$ cat src/rtl/rf_mul_unit.sv
// Iterative shift-add multiplier fed by the register file read ports.
// Signed operands are reduced to magnitudes; the sign is restored at FIN.
module rf_mul_unit #(
    parameter int WIDTH = 16
) (
    input  logic             Clock,
    input  logic             Reset,
    input  logic             Start,
    input  logic             Signed,
    input  logic [WIDTH-1:0] OpA,
    input  logic [WIDTH-1:0] OpB,
    output logic             Busy,
    output logic             Done,
    output logic [WIDTH-1:0] ProdLo,
    output logic [WIDTH-1:0] ProdHi,
    output logic             Overflow
);

    localparam int CW = $clog2(WIDTH) + 1;

    typedef enum logic [1:0] {IDLE, RUN, FIN} state_t;

    state_t             state;
    logic [2*WIDTH:0]   acc;
    logic [WIDTH-1:0]   mag_a;
    logic               neg;
    logic               sgn;
    logic [CW-1:0]      cnt;

    logic               a_neg;
    logic               b_neg;
    logic [WIDTH-1:0]   mag_a_in;
    logic [WIDTH-1:0]   mag_b_in;
    logic [WIDTH:0]     addend;
    logic [WIDTH:0]     sum;
    logic [2*WIDTH-1:0] mag_p;
    logic [2*WIDTH-1:0] prod;
    logic               ovf;

    always_comb begin
        a_neg    = Signed & OpA[WIDTH-1];
        b_neg    = Signed & OpB[WIDTH-1];
        mag_a_in = a_neg ? -OpA : OpA;
        mag_b_in = b_neg ? -OpB : OpB;
        addend   = acc[0] ? {1'b0, mag_a} : '0;
        // acc[2*WIDTH] is always clear here, it only holds the carry briefly
        sum      = acc[2*WIDTH:WIDTH] + addend;
        mag_p    = acc[2*WIDTH-1:0];
        prod     = neg ? -mag_p : mag_p;
        if (sgn)
            ovf = prod[2*WIDTH-1:WIDTH] != {WIDTH{prod[WIDTH-1]}};
        else
            ovf = prod[2*WIDTH-1:WIDTH] != '0;
    end

    always_ff @(posedge Clock or negedge Reset) begin
        if (!Reset) begin
            state    <= IDLE;
            acc      <= '0;
            mag_a    <= '0;
            neg      <= 1'b0;
            sgn      <= 1'b0;
            cnt      <= '0;
            Busy     <= 1'b0;
            Done     <= 1'b0;
            ProdLo   <= '0;
            ProdHi   <= '0;
            Overflow <= 1'b0;
        end else begin
            Done <= 1'b0;
            unique case (state)
                IDLE: begin
                    if (Start) begin
                        mag_a <= mag_a_in;
                        neg   <= a_neg ^ b_neg;
                        sgn   <= Signed;
                        acc   <= {{(WIDTH+1){1'b0}}, mag_b_in};
                        cnt   <= CW'(WIDTH);
                        Busy  <= 1'b1;
                        state <= RUN;
                    end
                end
                RUN: begin
                    acc <= {1'b0, sum, acc[WIDTH-1:1]};
                    cnt <= cnt - 1'b1;
                    if (cnt == CW'(1))
                        state <= FIN;
                end
                FIN: begin
                    ProdHi   <= prod[2*WIDTH-1:WIDTH];
                    ProdLo   <= prod[WIDTH-1:0];
                    Overflow <= ovf;
                    Done     <= 1'b1;
                    Busy     <= 1'b0;
                    state    <= IDLE;
                end
                default: state <= IDLE;
            endcase
        end
    end

endmodule

$ cat config.mk
export PLATFORM = asap7
export DESIGN_NAME = rf_mul_unit
export DESIGN_NICKNAME = d
export VERILOG_FILES = /design/src/rtl/rf_mul_unit.sv
export SDC_FILE = /design/constraint.sdc
export NUM_CORES = 1
export LEC_CHECK = 0
export ABC_AREA = 1
export BUFFER_PORTS_ARGS = -buffer_cell BUFx2_ASAP7_75t_R
export CORE_MARGIN = 2
export CORE_UTILIZATION = 50
export CORNER = BC
export DETAILED_ROUTE_END_ITERATION = 16
export PLACE_DENSITY_LB_ADDON = 0.05
export SETUP_SLACK_MARGIN = 30.0
export SLEW_MARGIN = 20
export SYNTH_ARGS = -nofsm -noshare
export SYNTH_HDL_FRONTEND = slang
export SYNTH_SLANG_ARGS = --single-unit
$ cat constraint.sdc
# times in ps, capacitances in fF
create_clock -name Clock -period 290 [get_ports Clock]
set_clock_uncertainty 15 [all_clocks]
set_input_delay 58 -clock Clock [delete_from_list [all_inputs] [get_ports Clock]]
set_output_delay 58 -clock Clock [all_outputs]
set_load 5 [all_outputs]
== Word level (Yosys, flattened, before mapping) ==
Index checks and enable logic that the tools add are counted.

* Equal/unequal tests: 6
* Reduce and logical (&&, ||, !) cells: 8
* $add $sub $neg: 5
* Mux-type cells: 15
* Bitwise logic cells: 3

{| class="wikitable"
|+ Operators by type and width
! operator !! number
|-
| $pmux W33 S2 || 1
|-
| $mux W16 || 3
|-
| $mux W33 || 1
|-
| $mux W32 || 1
|-
| $neg A16 Y16 || 2
|-
| $neg A32 Y32 || 1
|-
| $add A17 B16 Y17 || 1
|-
| $ne A16 B16 Y1 || 1
|-
| $reduce_bool A16 Y1 || 1
|-
| $pmux W5 S2 || 1
|-
| $reduce_and A2 Y1 || 4
|-
| $eq A5 B1 Y1 const B || 1
|-
| $mux W5 || 1
|-
| $sub A5 B1 Y5 const B || 1
|-
| $mux W2 || 2
|-
| $ne A2 B2 Y1 const B || 2
|-
| $pmux W2 S2 || 1
|-
| $reduce_bool A2 Y1 || 2
|-
| $mux W1 || 3
|-
| $and A1 B1 Y1 || 2
|-
| $eq A2 B1 Y1 const B || 1
|-
| $eq A2 B2 Y1 const B || 1
|-
| $logic_not A2 Y1 || 1
|-
| $pmux W1 S2 || 1
|-
| $xor A1 B1 Y1 || 1
|}

* Flip-flop bits (word level): 93
* Input bits: 36
* Output and inout bits: 35
* Logic and storage cells: 48

== Longest topological paths before layout ==
Gate-level depths: netlist of run 1.

* Depth after elaboration: 4
* Depth in mapped cells: 14
* Mapped depth without buffers: 13

== Worst setup path after synthesis of run 1 ==
OpenSTA, ideal clock, no wires.

* Path kind: reg2reg
* Start point: register acc[0]
* End point: register Overflow
* Buffers on the path: 1
* Slack: 25.5 ps
* Cell stages (with the launch flop): 14
* Arrival time: 234.3 ps
* Required time: 259.9 ps
* Period minus slack after synthesis: 264.5 ps
* Path through: DFFASRHQNx1 BUFx6f NAND2x2 NOR2x2 NAND2x2 OAI21x1 NAND2x1 XOR2x2 NOR2x2 NAND2x2 OAI21x1 NAND2x1 NOR3x1 OAI21x1

* Word-level cells in the longest chain between the ends: 4
* Elaborated cells on any way between the ends: 5

{| class="wikitable"
|+ RTL lines
! element !! line !! source
|-
| from (decl) || 24 || <nowiki>logic [2*WIDTH:0] acc;</nowiki>
|-
| from (signal assigned) || 77 || <nowiki>acc <= {{(WIDTH+1){1'b0}}, mag_b_in};</nowiki>
|-
| from (signal assigned) || 84 || <nowiki>acc <= {1'b0, sum, acc[WIDTH-1:1]};</nowiki>
|-
| $neg A32 Y32 (*) || 49 || <nowiki>prod = neg ? -mag_p : mag_p;</nowiki>
|-
| $mux W32 (*) || 49 ||
|-
| $ne A16 B16 Y1 / $reduce_bool A16 Y1 (equally long branches) || 51, 53 ||
|-
| $mux W1 (*) || 50 || <nowiki>if (sgn)</nowiki>
|-
| to (signal assigned) || 92 || <nowiki>Overflow <= ovf;</nowiki>
|-
| to (decl) || 16 || <nowiki>output logic Overflow</nowiki>
|}

Every way passes the cells marked *; elsewhere a longest branch is shown, timed or not.
A chain may end at the register's enable or synchronous reset.

== Worst setup path after layout of run 1 ==
Ends and elaborated chain as after synthesis.

==> results of run 1 <==
==> power by group through the flow <==
stage	clock network (mW)	registers [mW]	logic, mW
2_1_floorplan	0	0.889	2.19
3_5_place_dp	0	0.926	2.56
4_1_cts	0.282	0.897	2.80
3_3_place_gp	0	0.925	2.55
5_1_grt	0.296	0.916	3.03
6_report	0.278	0.901	2.90
==> stage by stage <==
stage | util (%) | cell area, sq um | power (mW) | hold slack, ps
2_1_floorplan | - | 112.1 | 3.079 | 21.87
3_3_place_gp | 57.95 | 121.4 | 3.476 | 23.59
3_5_place_dp | 57.95 | 121.4 | 3.483 | 23.44
4_1_cts | 60.96 | 127.6 | 3.975 | 1.730
5_1_grt | 62.18 | 130.2 | 4.238 | 0.3087
6_report | 62.18 | 130.2 | 4.082 | 0.9725
==> cells by family (layout without fill, tap and decap cells) <==
logic type	Yosys count	count (layout)	share of synthesized area [%]
compound gates	224	224	22.03
other cells	1	92	0.04046
simple gates	327	327	28.35
xor+xnor	62	62	9.199
buf+inv	172	327	7.998
fa+ha+maj	1	1	0.1214
flops	92	92	32.26
==> layout make-up <==
type / instances / area (sq um)
Fill cell: 1271 / 79.20
Multi-Input combinational cell: 614 / 65.77
Sequential cell: 92 / 34.88
Timing Repair Buffer: 175 / 14.78
Inverter: 138 / 6.109
Tie cell: 92 / 4.024
Tap cell: 106 / 3.091
Clock buffer: 13 / 1.473
Clock inverter: 1 / 0.08748
==> layer usage <==
| layer | part of all wire (%) | vias up | track usage, % | wire (um) |
|---|---|---|---|---|
| M3 | 46 | 362 | 15.01 | 1071 |
| M1 | - | 3224 | - | - |
| M4 | 8.1 | 39 | 1.797 | 188 |
| M2 | 44 | 4410 | 20.31 | 1010 |
| M6 | 0 | 0 | 0 | 0 |
| M7 | 0 | - | 0 | 0 |
| M5 | 2.0 | 0 | 1.686 | 46 |
==> state kept, by name (all words and copies together) (netlist names) <==
signal and cells:
Busy 1, Done 1, Overflow 1, ProdHi 16, ProdLo 16, acc 32, cnt 5, mag_a 16
neg 1, sgn 1, state 2
==> timing repair <==
item / CTS / global route
setup buffers: 46 / 18
setup endpoints to repair: 12 / 11
gates cloned: 0 / 1
pin swaps: 38 / 21
gates resized for setup: 15 / 20
==> worst paths after layout <==
path	startpoint	depth (start not counted)	end	slack [ps]
worst max-delay path	acc[0]	12	Overflow	20
worst min-delay path	Reset	1	cnt[0]	1
max in group asynchronous	Reset	2	ProdLo[9]	184
worst min register to register	ProdLo[13]	1	ProdLo[13]	23
min in group Clock	OpA[0]	2	mag_a[0]	7
worst max register to register	acc[0]	12	Overflow	20
==> layout by cell type (no fill, tap or decap), types with 5 or more instances in the layout <==
cell type and instances:
TIEHIx1 92, AND3x1 26, BUFx2 72, NOR2x1 108, NAND2x1 97, OA21x2 21, BUFx4 9, INVx1 134
AOI21x1 26, NOR3x1 5, AO221x1 10, XOR2x2 45, NAND3x1 15, NAND2x2 7, XNOR2x2 17, AO32x1 15
BUFx6f 8, AO22x1 6, BUFx3 96, AO21x1 91, OAI22x1 5, OAI21x1 46, DFFASRHQNx1 92, NOR2x2 12
OR4x1 7, AND2x2 32
==> synthesized netlist by cell type (2+ instances only) <==
cell           n  area share, %
OAI21x1       46            5.0
OR3x1          2           0.16
AOI221x1       2           0.38
OAI22x1        5           0.67
AND3x1        31            2.5
NOR2x1       117            9.5
OR2x2          4           0.32
XNOR2x2       17            2.5
BUFx3          2           0.16
NAND3x1       15            2.2
AND2x2        36            2.9
AO221x1       10            1.3
NOR2x2         3           0.40
XOR2x2        45            6.7
OR5x1          2           0.22
NAND2x2        4           0.54
AO22x1         6           0.73
AO32x1        15            1.6
NOR3x1         5           0.74
OR4x1          7           0.66
NAND2x1      100            8.1
BUFx2         31            2.1
OA21x2        21            2.0
INVx1        137            5.5
AOI21x1       26            2.8
AO21x1        93            7.5
DFFASRHQNx1   92             32
==> out/metrics.cfg, run 1 <==
[floorplanning]
die_h_um=18.70
core-area_sq_um=209.4
rows=53
pin_count=71
dieArea_sq_um=349.8
die_x_um=18.70
start_util_pct=51.62

[timing]
final.period_utilization_pct=93.26
rsz0062_at_grt=true
worst_slew_pin_slew_ps=90.69
setup_viol=0
hold_violations=0
period_needed_ps=270.4
relSlewSlack_pct=71.66
fmax_mhz=3698
fin_ws_ps=19.55
slew_violations=0
setup_tns_ps=0

[yosys]
synth_cell_type_count=32
synth_cells=879
async_reset_ff_share_pct=100.0
syn_avg_cell_area_sq_um=0.1230
ys_ff_latch=92
ys_seq_area_share_pct=32.26
yosysWarnings=1
synthFlopType=DFFASRHQNx1
synth_area_sq_um=108.1

[routing]
vias=8035
ant_nets=0
drc=0
wirelength_um=2317
wire_per_inst_um=1.882
dr.pass1.iters=4
vias_per_cell=6.527
drt_iter0_drc=123

[clocking]
numCtsBuffers=9
cts_tree=done
cts_root_buf=BUFx4
htreeDepth=3
clk_pin_slew_ps=20
ctsLongestPathBuffers=2
clk_latency_ps=50
hold_buffers=0
cts_sinks=92

[global_route]
grt-ovfl-total=0
grt_max_degree=40
grt_pass1_wl_um=3621
track_usage_pct=7.945
grt_pass1_vias=7156

[pwr]
p_int_mw=2.155
clockPowerShare_pct=6.8
peakVddDrop_mv=8.222
switching_power_mw=1.926
power_density_mw_per_mm2=31350
p_leak_nw=73.67
netSwitchingFraction_pct=47.20
seq_power_share_pct=22.1
p_comb_share_pct=71.1

[worst_setup_path]
path_max_fanout=7
critPathMaxStageDelay_ps=44
critPathTopFamily=simple AND/OR/NAND/NOR gates
crit_slowest_cell=DFFASRHQNx1
end_kind=register
required_ps=310
crit_type=reg -> reg
timing.critical_path.buf_inv=1
cp_cell_sequence=BUFx6f, NAND2x2, NOR2x2, NAND2x2, OAI21x1, XOR2x2, AOI21x1, AOI21x1, NOR2x1, NAND2x1, NOR3x1, OAI21x1
worst_ep_arrival_time_ps=291
worstSetupStartpointType=register

[placed_design]
dp.cells=1152
routabilityCongestion=0.5775
io_buffers=70
hpwl_um=1852
place_ws_ps=4.389

[status]
status=complete, no violations

[cells_and_area]
nNetsFinal=1158
fin_cells=1231
antenna_cells=0
area_delta_synth_final_pct=20.46
layout-drive-gt1-share_pct=30.49

[flow_run]
cap_violations=0

[worst_hold_path]
hp-class=in -> async

No activity file was read; power rests on OpenSTA's default activity.
==> run 2: changes to the inputs <==
==> constraint.sdc (replaced) <==
# times in ps, capacitances in fF
create_clock -name Clock -period 350 [get_ports Clock]
set_clock_uncertainty 15 [all_clocks]
set_input_delay 70 -clock Clock [delete_from_list [all_inputs] [get_ports Clock]]
set_output_delay 70 -clock Clock [all_outputs]
set_load 5 [all_outputs]
==> out/metrics.cfg, run 2 (synthesized netlist as in run 1, its figures left out) <==
[worst_setup_path]
crit_type=reg -> reg  ; unchanged
critPathMaxStageDelay_ps=59  ; was 44 ps
worstSetupStartpointType=register  ; unchanged
crit_slowest_cell=DFFASRHQNx1  ; unchanged
end_kind=register  ; unchanged
path_max_fanout=12  ; was 7
timing.critical_path.buf_inv=1  ; unchanged
worst_ep_arrival_time_ps=321  ; was 291 ps
required_ps=371  ; was 310 ps
critPathTopFamily=simple AND/OR/NAND/NOR gates  ; unchanged
rr_worst_depth=10  ; was 12
regToRegSetupSlack_ps=51  ; was 20 ps
rr_startpoint=acc[0]  ; unchanged
cp_cell_sequence=INVx1, AND3x1, NOR2x1, AND2x2, AND2x2, NAND2x1, NAND2x1, AOI21x1, XNOR2x2, AO22x1  ; was BUFx6f, NAND2x2, NOR2x2, NAND2x2, OAI21x1, XOR2x2, AOI21x1, AOI21x1, NOR2x1, NAND2x1, NOR3x1, OAI21x1
reg2reg_to=acc[26]  ; was Overflow

[timing]
final.period_utilization_pct=85.53  ; was 93.26%
setup_viol=0  ; unchanged
rsz0062_at_grt=false  ; was true
fmax_mhz=3340  ; was 3698 MHz
hold_violations=0  ; unchanged
worst_slew_pin_slew_ps=119.0  ; was 90.69 ps
slew_violations=0  ; unchanged
period_needed_ps=299.4  ; was 270.4 ps
setup_tns_ps=0  ; unchanged
relSlewSlack_pct=62.82  ; was 71.66%

[routing]
wirelength_um=2199  ; was 2317 um
drt_iter0_drc=143  ; was 123
vias=7538  ; was 8035
drc=0  ; unchanged
wire_per_inst_um=1.931  ; was 1.882 um
vias_per_cell=6.618  ; was 6.527
ant_nets=0  ; unchanged
dr.pass1.iters=4  ; unchanged

[floorplanning]
core-area_sq_um=209.4  ; unchanged
pin_count=71  ; unchanged
die_x_um=18.70  ; unchanged
dieArea_sq_um=349.8  ; unchanged
start_util_pct=51.62  ; unchanged
rows=53  ; unchanged
die_h_um=18.70  ; unchanged

[clocking]
cts_resized=0  ; was 15
post-cts-setup-buffer-count=0  ; was 46
clk_latency_ps=50  ; about the same
htreeDepth=3  ; unchanged
hold_buffers=0  ; unchanged
numCtsBuffers=9  ; unchanged
ctsLongestPathBuffers=2  ; unchanged
clk_pin_slew_ps=21  ; was 20 ps
cts_tree=done  ; unchanged
cts_root_buf=BUFx4  ; unchanged
cts_sinks=92  ; unchanged

[global_route]
grt_pass1_vias=6737  ; was 7156
track_usage_pct=7.606  ; was 7.945%
grt_pass1_wl_um=3461  ; was 3621 um
grt_max_degree=54  ; was 40
grt-ovfl-total=0  ; unchanged

[placed_design]
routabilityCongestion=0.5755  ; was 0.5775
hpwl_um=1797  ; was 1852 um
io_buffers=70  ; unchanged

[cells_and_area]
area_delta_synth_final_pct=11.45  ; was 20.46%
nNetsFinal=1064  ; was 1158
final_cell_mix=INVx1 (137), NOR2x1 (117), NAND2x1 (100), AO21x1 (93)  ; was INVx1 (134), NOR2x1 (108), NAND2x1 (97), BUFx3 (96)
regMostFlops=acc  ; unchanged
layout-drive-gt1-share_pct=22.17  ; was 30.49%
final_common_cell=INVx1  ; unchanged
nFillCells=1309  ; was 1271
antenna_cells=0  ; unchanged
largest_register_ffs=32  ; unchanged

[flow_run]
cap_violations=0  ; unchanged

[status]
status=complete, no violations  ; unchanged

[pwr]
p_leak_nw=64.07  ; was 73.67 nW
peakVddDrop_mv=5.557  ; was 8.222 mV
power.total_mw=3.025  ; was 4.082 mW
power_density_mw_per_mm2=25110  ; was 31350 mW/mm^2

[worst_hold_path]
hp-class=in -> async  ; unchanged

-- run 2: cell types whose count changed in the layout (fill, tap and decap cells not counted), sizes merged --
cell / before / now
INV: 139 / 141
BUF: 188 / 94
-- run 2: worst max path at each step --
stage                          end  slack (ps)  cells after the start   start
after floorplan           Overflow          86                     13  acc[0]
after global placement     acc[30]          56                     11  acc[0]
after detailed placement   acc[30]          53                     11  acc[0]
after CTS                  acc[26]          51                     10  acc[0]
after global routing       acc[28]          39                     11  acc[0]
final                      acc[26]          51                     10  acc[0]
-- run 2: final cells by class --
cell class / instances / area [sq um] / area share [%]
Multi-Input combinational cell: 614 / 64.53 / 53.56
Sequential cell: 92 / 34.88 / 28.95
Timing Repair Buffer: 81 / 6.182 / 5.131
Inverter: 138 / 6.065 / 5.034
Tie cell: 92 / 4.024 / 3.340
Tap cell: 106 / 3.091 / 2.566
Clock buffer: 13 / 1.473 / 1.222
Clock inverter: 3 / 0.2333 / 0.1936
-- run 2: layer usage --
| layer | share of wire, % | wire length (um) | global-route usage, % | vias up |
|---|---|---|---|---|
| M7 | 0 | 0 | 0 | - |
| M1 | - | - | - | 3038 |
| M3 | 46 | 1002 | 14.36 | 301 |
| M6 | 0 | 0 | 0 | 0 |
| M2 | 45 | 982 | 19.37 | 4167 |
| M4 | 8.0 | 175 | 1.920 | 32 |
| M5 | 1.7 | 37 | 1.489 | 0 |
-- run 2: power breakdown --
group / total [mW] / switching, mW / internal (mW) / leakage, nW
registers: 0.788 / 0.200 / 0.588 / 10.1
clock network: 0.240 / 0.134 / 0.106 / 1.32
logic: 2.00 / 1.16 / 0.834 / 52.6
total: 3.03 / 1.50 / 1.53 / 64.1
-- run 2: per-stage QoR --
stage | worst slack [ps] | instances | utilization (%) | cell area (sq um) | hold WS [ps]
after floorplan | 85.54 | 970 | - | 112.1 | 21.87
after global routing | 39.17 | 1139 | 57.53 | 120.5 | 11.19
final | 50.63 | 1139 | 57.53 | 120.5 | 12.85
after detailed placement | 52.73 | 1123 | 56.72 | 118.8 | 24.42
after global placement | 56.11 | 1123 | 56.72 | 118.8 | 24.65
after CTS | 50.84 | 1139 | 57.53 | 120.5 | 14.10
==> run 3: changes to the inputs <==
--- a/config.mk
+++ b/config.mk
@@ -5,7 +5,6 @@
 export SDC_FILE = /design/constraint.sdc
 export NUM_CORES = 1
 export LEC_CHECK = 0
-export ABC_AREA = 1
 export BUFFER_PORTS_ARGS = -buffer_cell BUFx2_ASAP7_75t_R
 export CORE_MARGIN = 2
 export CORE_UTILIZATION = 50
--- a/constraint.sdc
+++ b/constraint.sdc
@@ -3,4 +3,4 @@
 set_clock_uncertainty 15 [all_clocks]
 set_input_delay 70 -clock Clock [delete_from_list [all_inputs] [get_ports Clock]]
 set_output_delay 70 -clock Clock [all_outputs]
-set_load 5 [all_outputs]
+set_load 10 [all_outputs]
==> out/metrics.cfg, run 3 <==
[cells_and_area]
nNetsFinal=876  ; was 1064
largest_register_ffs=32  ; unchanged
antenna_cells=0  ; unchanged
fin_util_pct=57.17  ; was 57.53%
area_delta_synth_final_pct=11.22  ; was 11.45%
layout-drive-gt1-share_pct=37.87  ; was 22.17%
seq_area_sq_um=34.88  ; unchanged
nFillCells=1043  ; was 1309
multi_input_area_sq_um=56.63  ; was 64.53 sq um
regMostFlops=acc  ; unchanged
final_cell_mix=DFFASRHQNx1 (92), TIEHIx1 (92), INVx1 (71), BUFx2 (71), AO21x1 (59)  ; was INVx1 (137), NOR2x1 (117), NAND2x1 (100), AO21x1 (93)

[yosys]
async_reset_ff_share_pct=100.0  ; unchanged
synth_most_common_cell=DFFASRHQNx1  ; was INVx1
synth_area_sq_um=98.98  ; was 108.1 sq um
synthFlopType=DFFASRHQNx1  ; unchanged
synth_commonest_cells=DFFASRHQNx1 (92), INVx1 (72), AO21x1 (59)  ; was INVx1 (137), NOR2x1 (117), NAND2x1 (100)
ys_seq_area_share_pct=35.23  ; was 32.26%
synth_top_cell_area_share_pct=35.23  ; was 32.26%
syn_avg_cell_area_sq_um=0.1404  ; was 0.1230 sq um
synth_cells=705  ; was 879
yosysTopAreaCell=DFFASRHQNx1  ; unchanged
synthTopCellsByArea=DFFASRHQNx1 (35%), XNOR2x2 (7.6%), XOR2x2 (5.3%)  ; was DFFASRHQNx1 (32%), NOR2x1 (9.5%), NAND2x1 (8.1%)
ys_ff_latch=92  ; unchanged
yosysWarnings=1  ; unchanged
synth_cell_type_count=42  ; was 32

[worst_setup_path]
end_kind=register  ; unchanged
worst_ep_arrival_time_ps=340  ; was 321 ps
path_max_fanout=11  ; was 12
crit_slowest_cell=DFFASRHQNx1  ; unchanged
rr_worst_depth=8  ; was 10
reg2reg_to=Overflow  ; was acc[26]
required_ps=381  ; was 371 ps
rr_startpoint=acc[1]  ; was acc[0]
crit_type=reg -> reg  ; unchanged
worstSetupStartpointType=register  ; unchanged
regToRegSetupSlack_ps=41  ; was 51 ps
critPathMaxStageDelay_ps=62  ; was 59 ps
cp_cell_sequence=AND5x2, AND4x2, AND4x1, NOR2x1, XOR2x2, OR5x1, OA22x2, OA221x2  ; was INVx1, AND3x1, NOR2x1, AND2x2, AND2x2, NAND2x1, NAND2x1, AOI21x1, XNOR2x2, AO22x1

[global_route]
track_usage_pct=7.706  ; was 7.606%
grt_pass1_wl_um=3286  ; was 3461 um
grt_pass1_vias=6254  ; was 6737
grt_max_degree=40  ; was 54
grt-ovfl-total=0  ; unchanged

[timing]
relSlewSlack_pct=53.40  ; was 62.82%
final.period_utilization_pct=88.40  ; was 85.53%
setup_viol=0  ; unchanged
rsz0062_at_grt=false  ; unchanged
setup_tns_ps=0  ; unchanged
period_needed_ps=309.4  ; was 299.4 ps
hold_violations=0  ; unchanged
fmax_mhz=3232  ; was 3340 MHz
slew_violations=0  ; unchanged
worst_slew_pin_slew_ps=149.1  ; was 119.0 ps

[pwr]
seq_power_share_pct=28.6  ; was 26.0%
p_leak_nw=60.48  ; was 64.07 nW
power_density_mw_per_mm2=27440  ; was 25110 mW/mm^2
clockPowerShare_pct=8.0  ; was 7.9%
peakVddDrop_mv=5.640  ; was 5.557 mV
switching_power_mw=1.342  ; was 1.498 mW
netSwitchingFraction_pct=44.42  ; was 49.52%
p_comb_share_pct=63.3  ; was 66.0%
p_int_mw=1.679  ; was 1.527 mW

[worst_hold_path]
hp-class=in -> async  ; unchanged

[flow_run]
cap_violations=0  ; unchanged

[routing]
ant_nets=0  ; unchanged
drt_iter0_drc=214  ; was 143
dr.pass1.iters=4  ; unchanged
drc=0  ; unchanged
vias=7012  ; was 7538
vias_per_cell=7.404  ; was 6.618
wire_per_inst_um=2.224  ; was 1.931 um
wirelength_um=2106  ; was 2199 um

[floorplanning]
die_h_um=18.07  ; was 18.70 um
rows=51  ; was 53
core-area_sq_um=192.6  ; was 209.4 sq um
start_util_pct=51.40  ; was 51.62%
die_x_um=18.07  ; was 18.70 um
dieArea_sq_um=326.5  ; was 349.8 sq um
pin_count=71  ; unchanged

[clocking]
post-cts-setup-buffer-count=0  ; unchanged
htreeDepth=3  ; unchanged
cts_sinks=92  ; unchanged
clk_latency_ps=50  ; about the same
clk_pin_slew_ps=24  ; was 21 ps
cts_root_buf=BUFx4  ; unchanged
ctsLongestPathBuffers=2  ; unchanged
numCtsBuffers=9  ; unchanged
cts_tree=done  ; unchanged

[placed_design]
hpwl_um=1634  ; was 1797 um
routabilityCongestion=0.5954  ; was 0.5755
io_buffers=70  ; unchanged

[status]
status=complete, no violations  ; unchanged

-- run 3: changes by cell type after synthesis, moves of 20 or more --
cell,previous run,this run
NAND2x1,100,24
AOI21x1,26,3
OAI21x1,46,15
INVx1,137,72
NOR2x1,117,34
AND4x1,1,21
XNOR2x2,17,47
AO21x1,93,59
-- run 3: power by group through the flow --
stage | clock [mW] | combinational [mW] | sequential, mW
after CTS | 0.246 | 1.92 | 0.863
after global routing | 0.257 | 1.99 | 0.877
final | 0.243 | 1.91 | 0.864
after detailed placement | 0 | 1.91 | 0.875
after global placement | 0 | 1.90 | 0.871
after floorplan | 0 | 1.82 | 0.749
-- run 3: cells by family (layout without fill, tap and decap cells) --
kind of cell	after synthesis	count (layout)	synth area share (%)
and+or+nand+nor	214	214	20.25
AOI/OAI and AO/OA	181	181	22.34
buffers and inverters	126	175	7.527
DFF	92	92	35.23
xor gates and xnor gates	84	84	13.67
adders and majority gates	7	7	0.9280
other	1	92	0.04419
-- run 3: per-layer routing --
layer  track usage, %  routed length (um)  up-vias
M3              15.13                1033      397
M7                  0                   0        -
M6                  0                   0        0
M2              18.70                 854     3937
M4              2.236                 179       50
M5              1.484                  39        0
M1                  -                   -     2628
-- run 3: worst max-delay path, delay by kind of cell, from the launching register on --
family | cells | cell delay, ps
DFF | 1 | 62
and+or+nand+nor | 5 | 156
xor gates and xnor gates | 1 | 25
AOI/OAI and AO/OA | 2 | 45
-- run 3: worst max-delay path by stage --
stage / start / end / slack, ps / depth (start not counted)
global route: acc[1] / Overflow / 35 / 8
detailed placement: OpB[3] / acc[14] / 32 / 9
global placement: OpB[3] / acc[14] / 34 / 9
CTS: acc[0] / acc[27] / 38 / 9
floorplan: OpA[4] / mag_a[14] / 53 / 8
finish: acc[1] / Overflow / 41 / 8
-- run 3: cell type report --
class	instances	area share, %
Clock buffer	12	1.218
Clock inverter	4	0.3443
Inverter	72	2.874
Multi-Input combinational cell	486	51.44
Sequential cell	92	31.68
Tap cell	102	2.702
Tie cell	92	3.655
Timing Repair Buffer	87	6.092
-- run 3: what timing repair did --
item,CTS,global route
resized for setup,1,1
hold buffers,0,0
setup endpoints to repair,1,1
gates cloned,0,0
-- run 3: stage by stage --
stage / area (sq um) / hold WS, ps / std cells / setup WS (ps) / power (mW)
3_5_place_dp: 108.3 / 27.96 / 931 / 31.79 / 2.786
5_1_grt: 110.1 / 19.43 / 947 / 35.28 / 3.123
4_1_cts: 110.1 / 19.06 / 947 / 37.73 / 3.024
3_3_place_gp: 108.3 / 27.25 / 931 / 33.77 / 2.770
6_report: 110.1 / 15.52 / 947 / 40.60 / 3.021
2_1_floorplan: 103.0 / 25.69 / 796 / 53.02 / 2.568
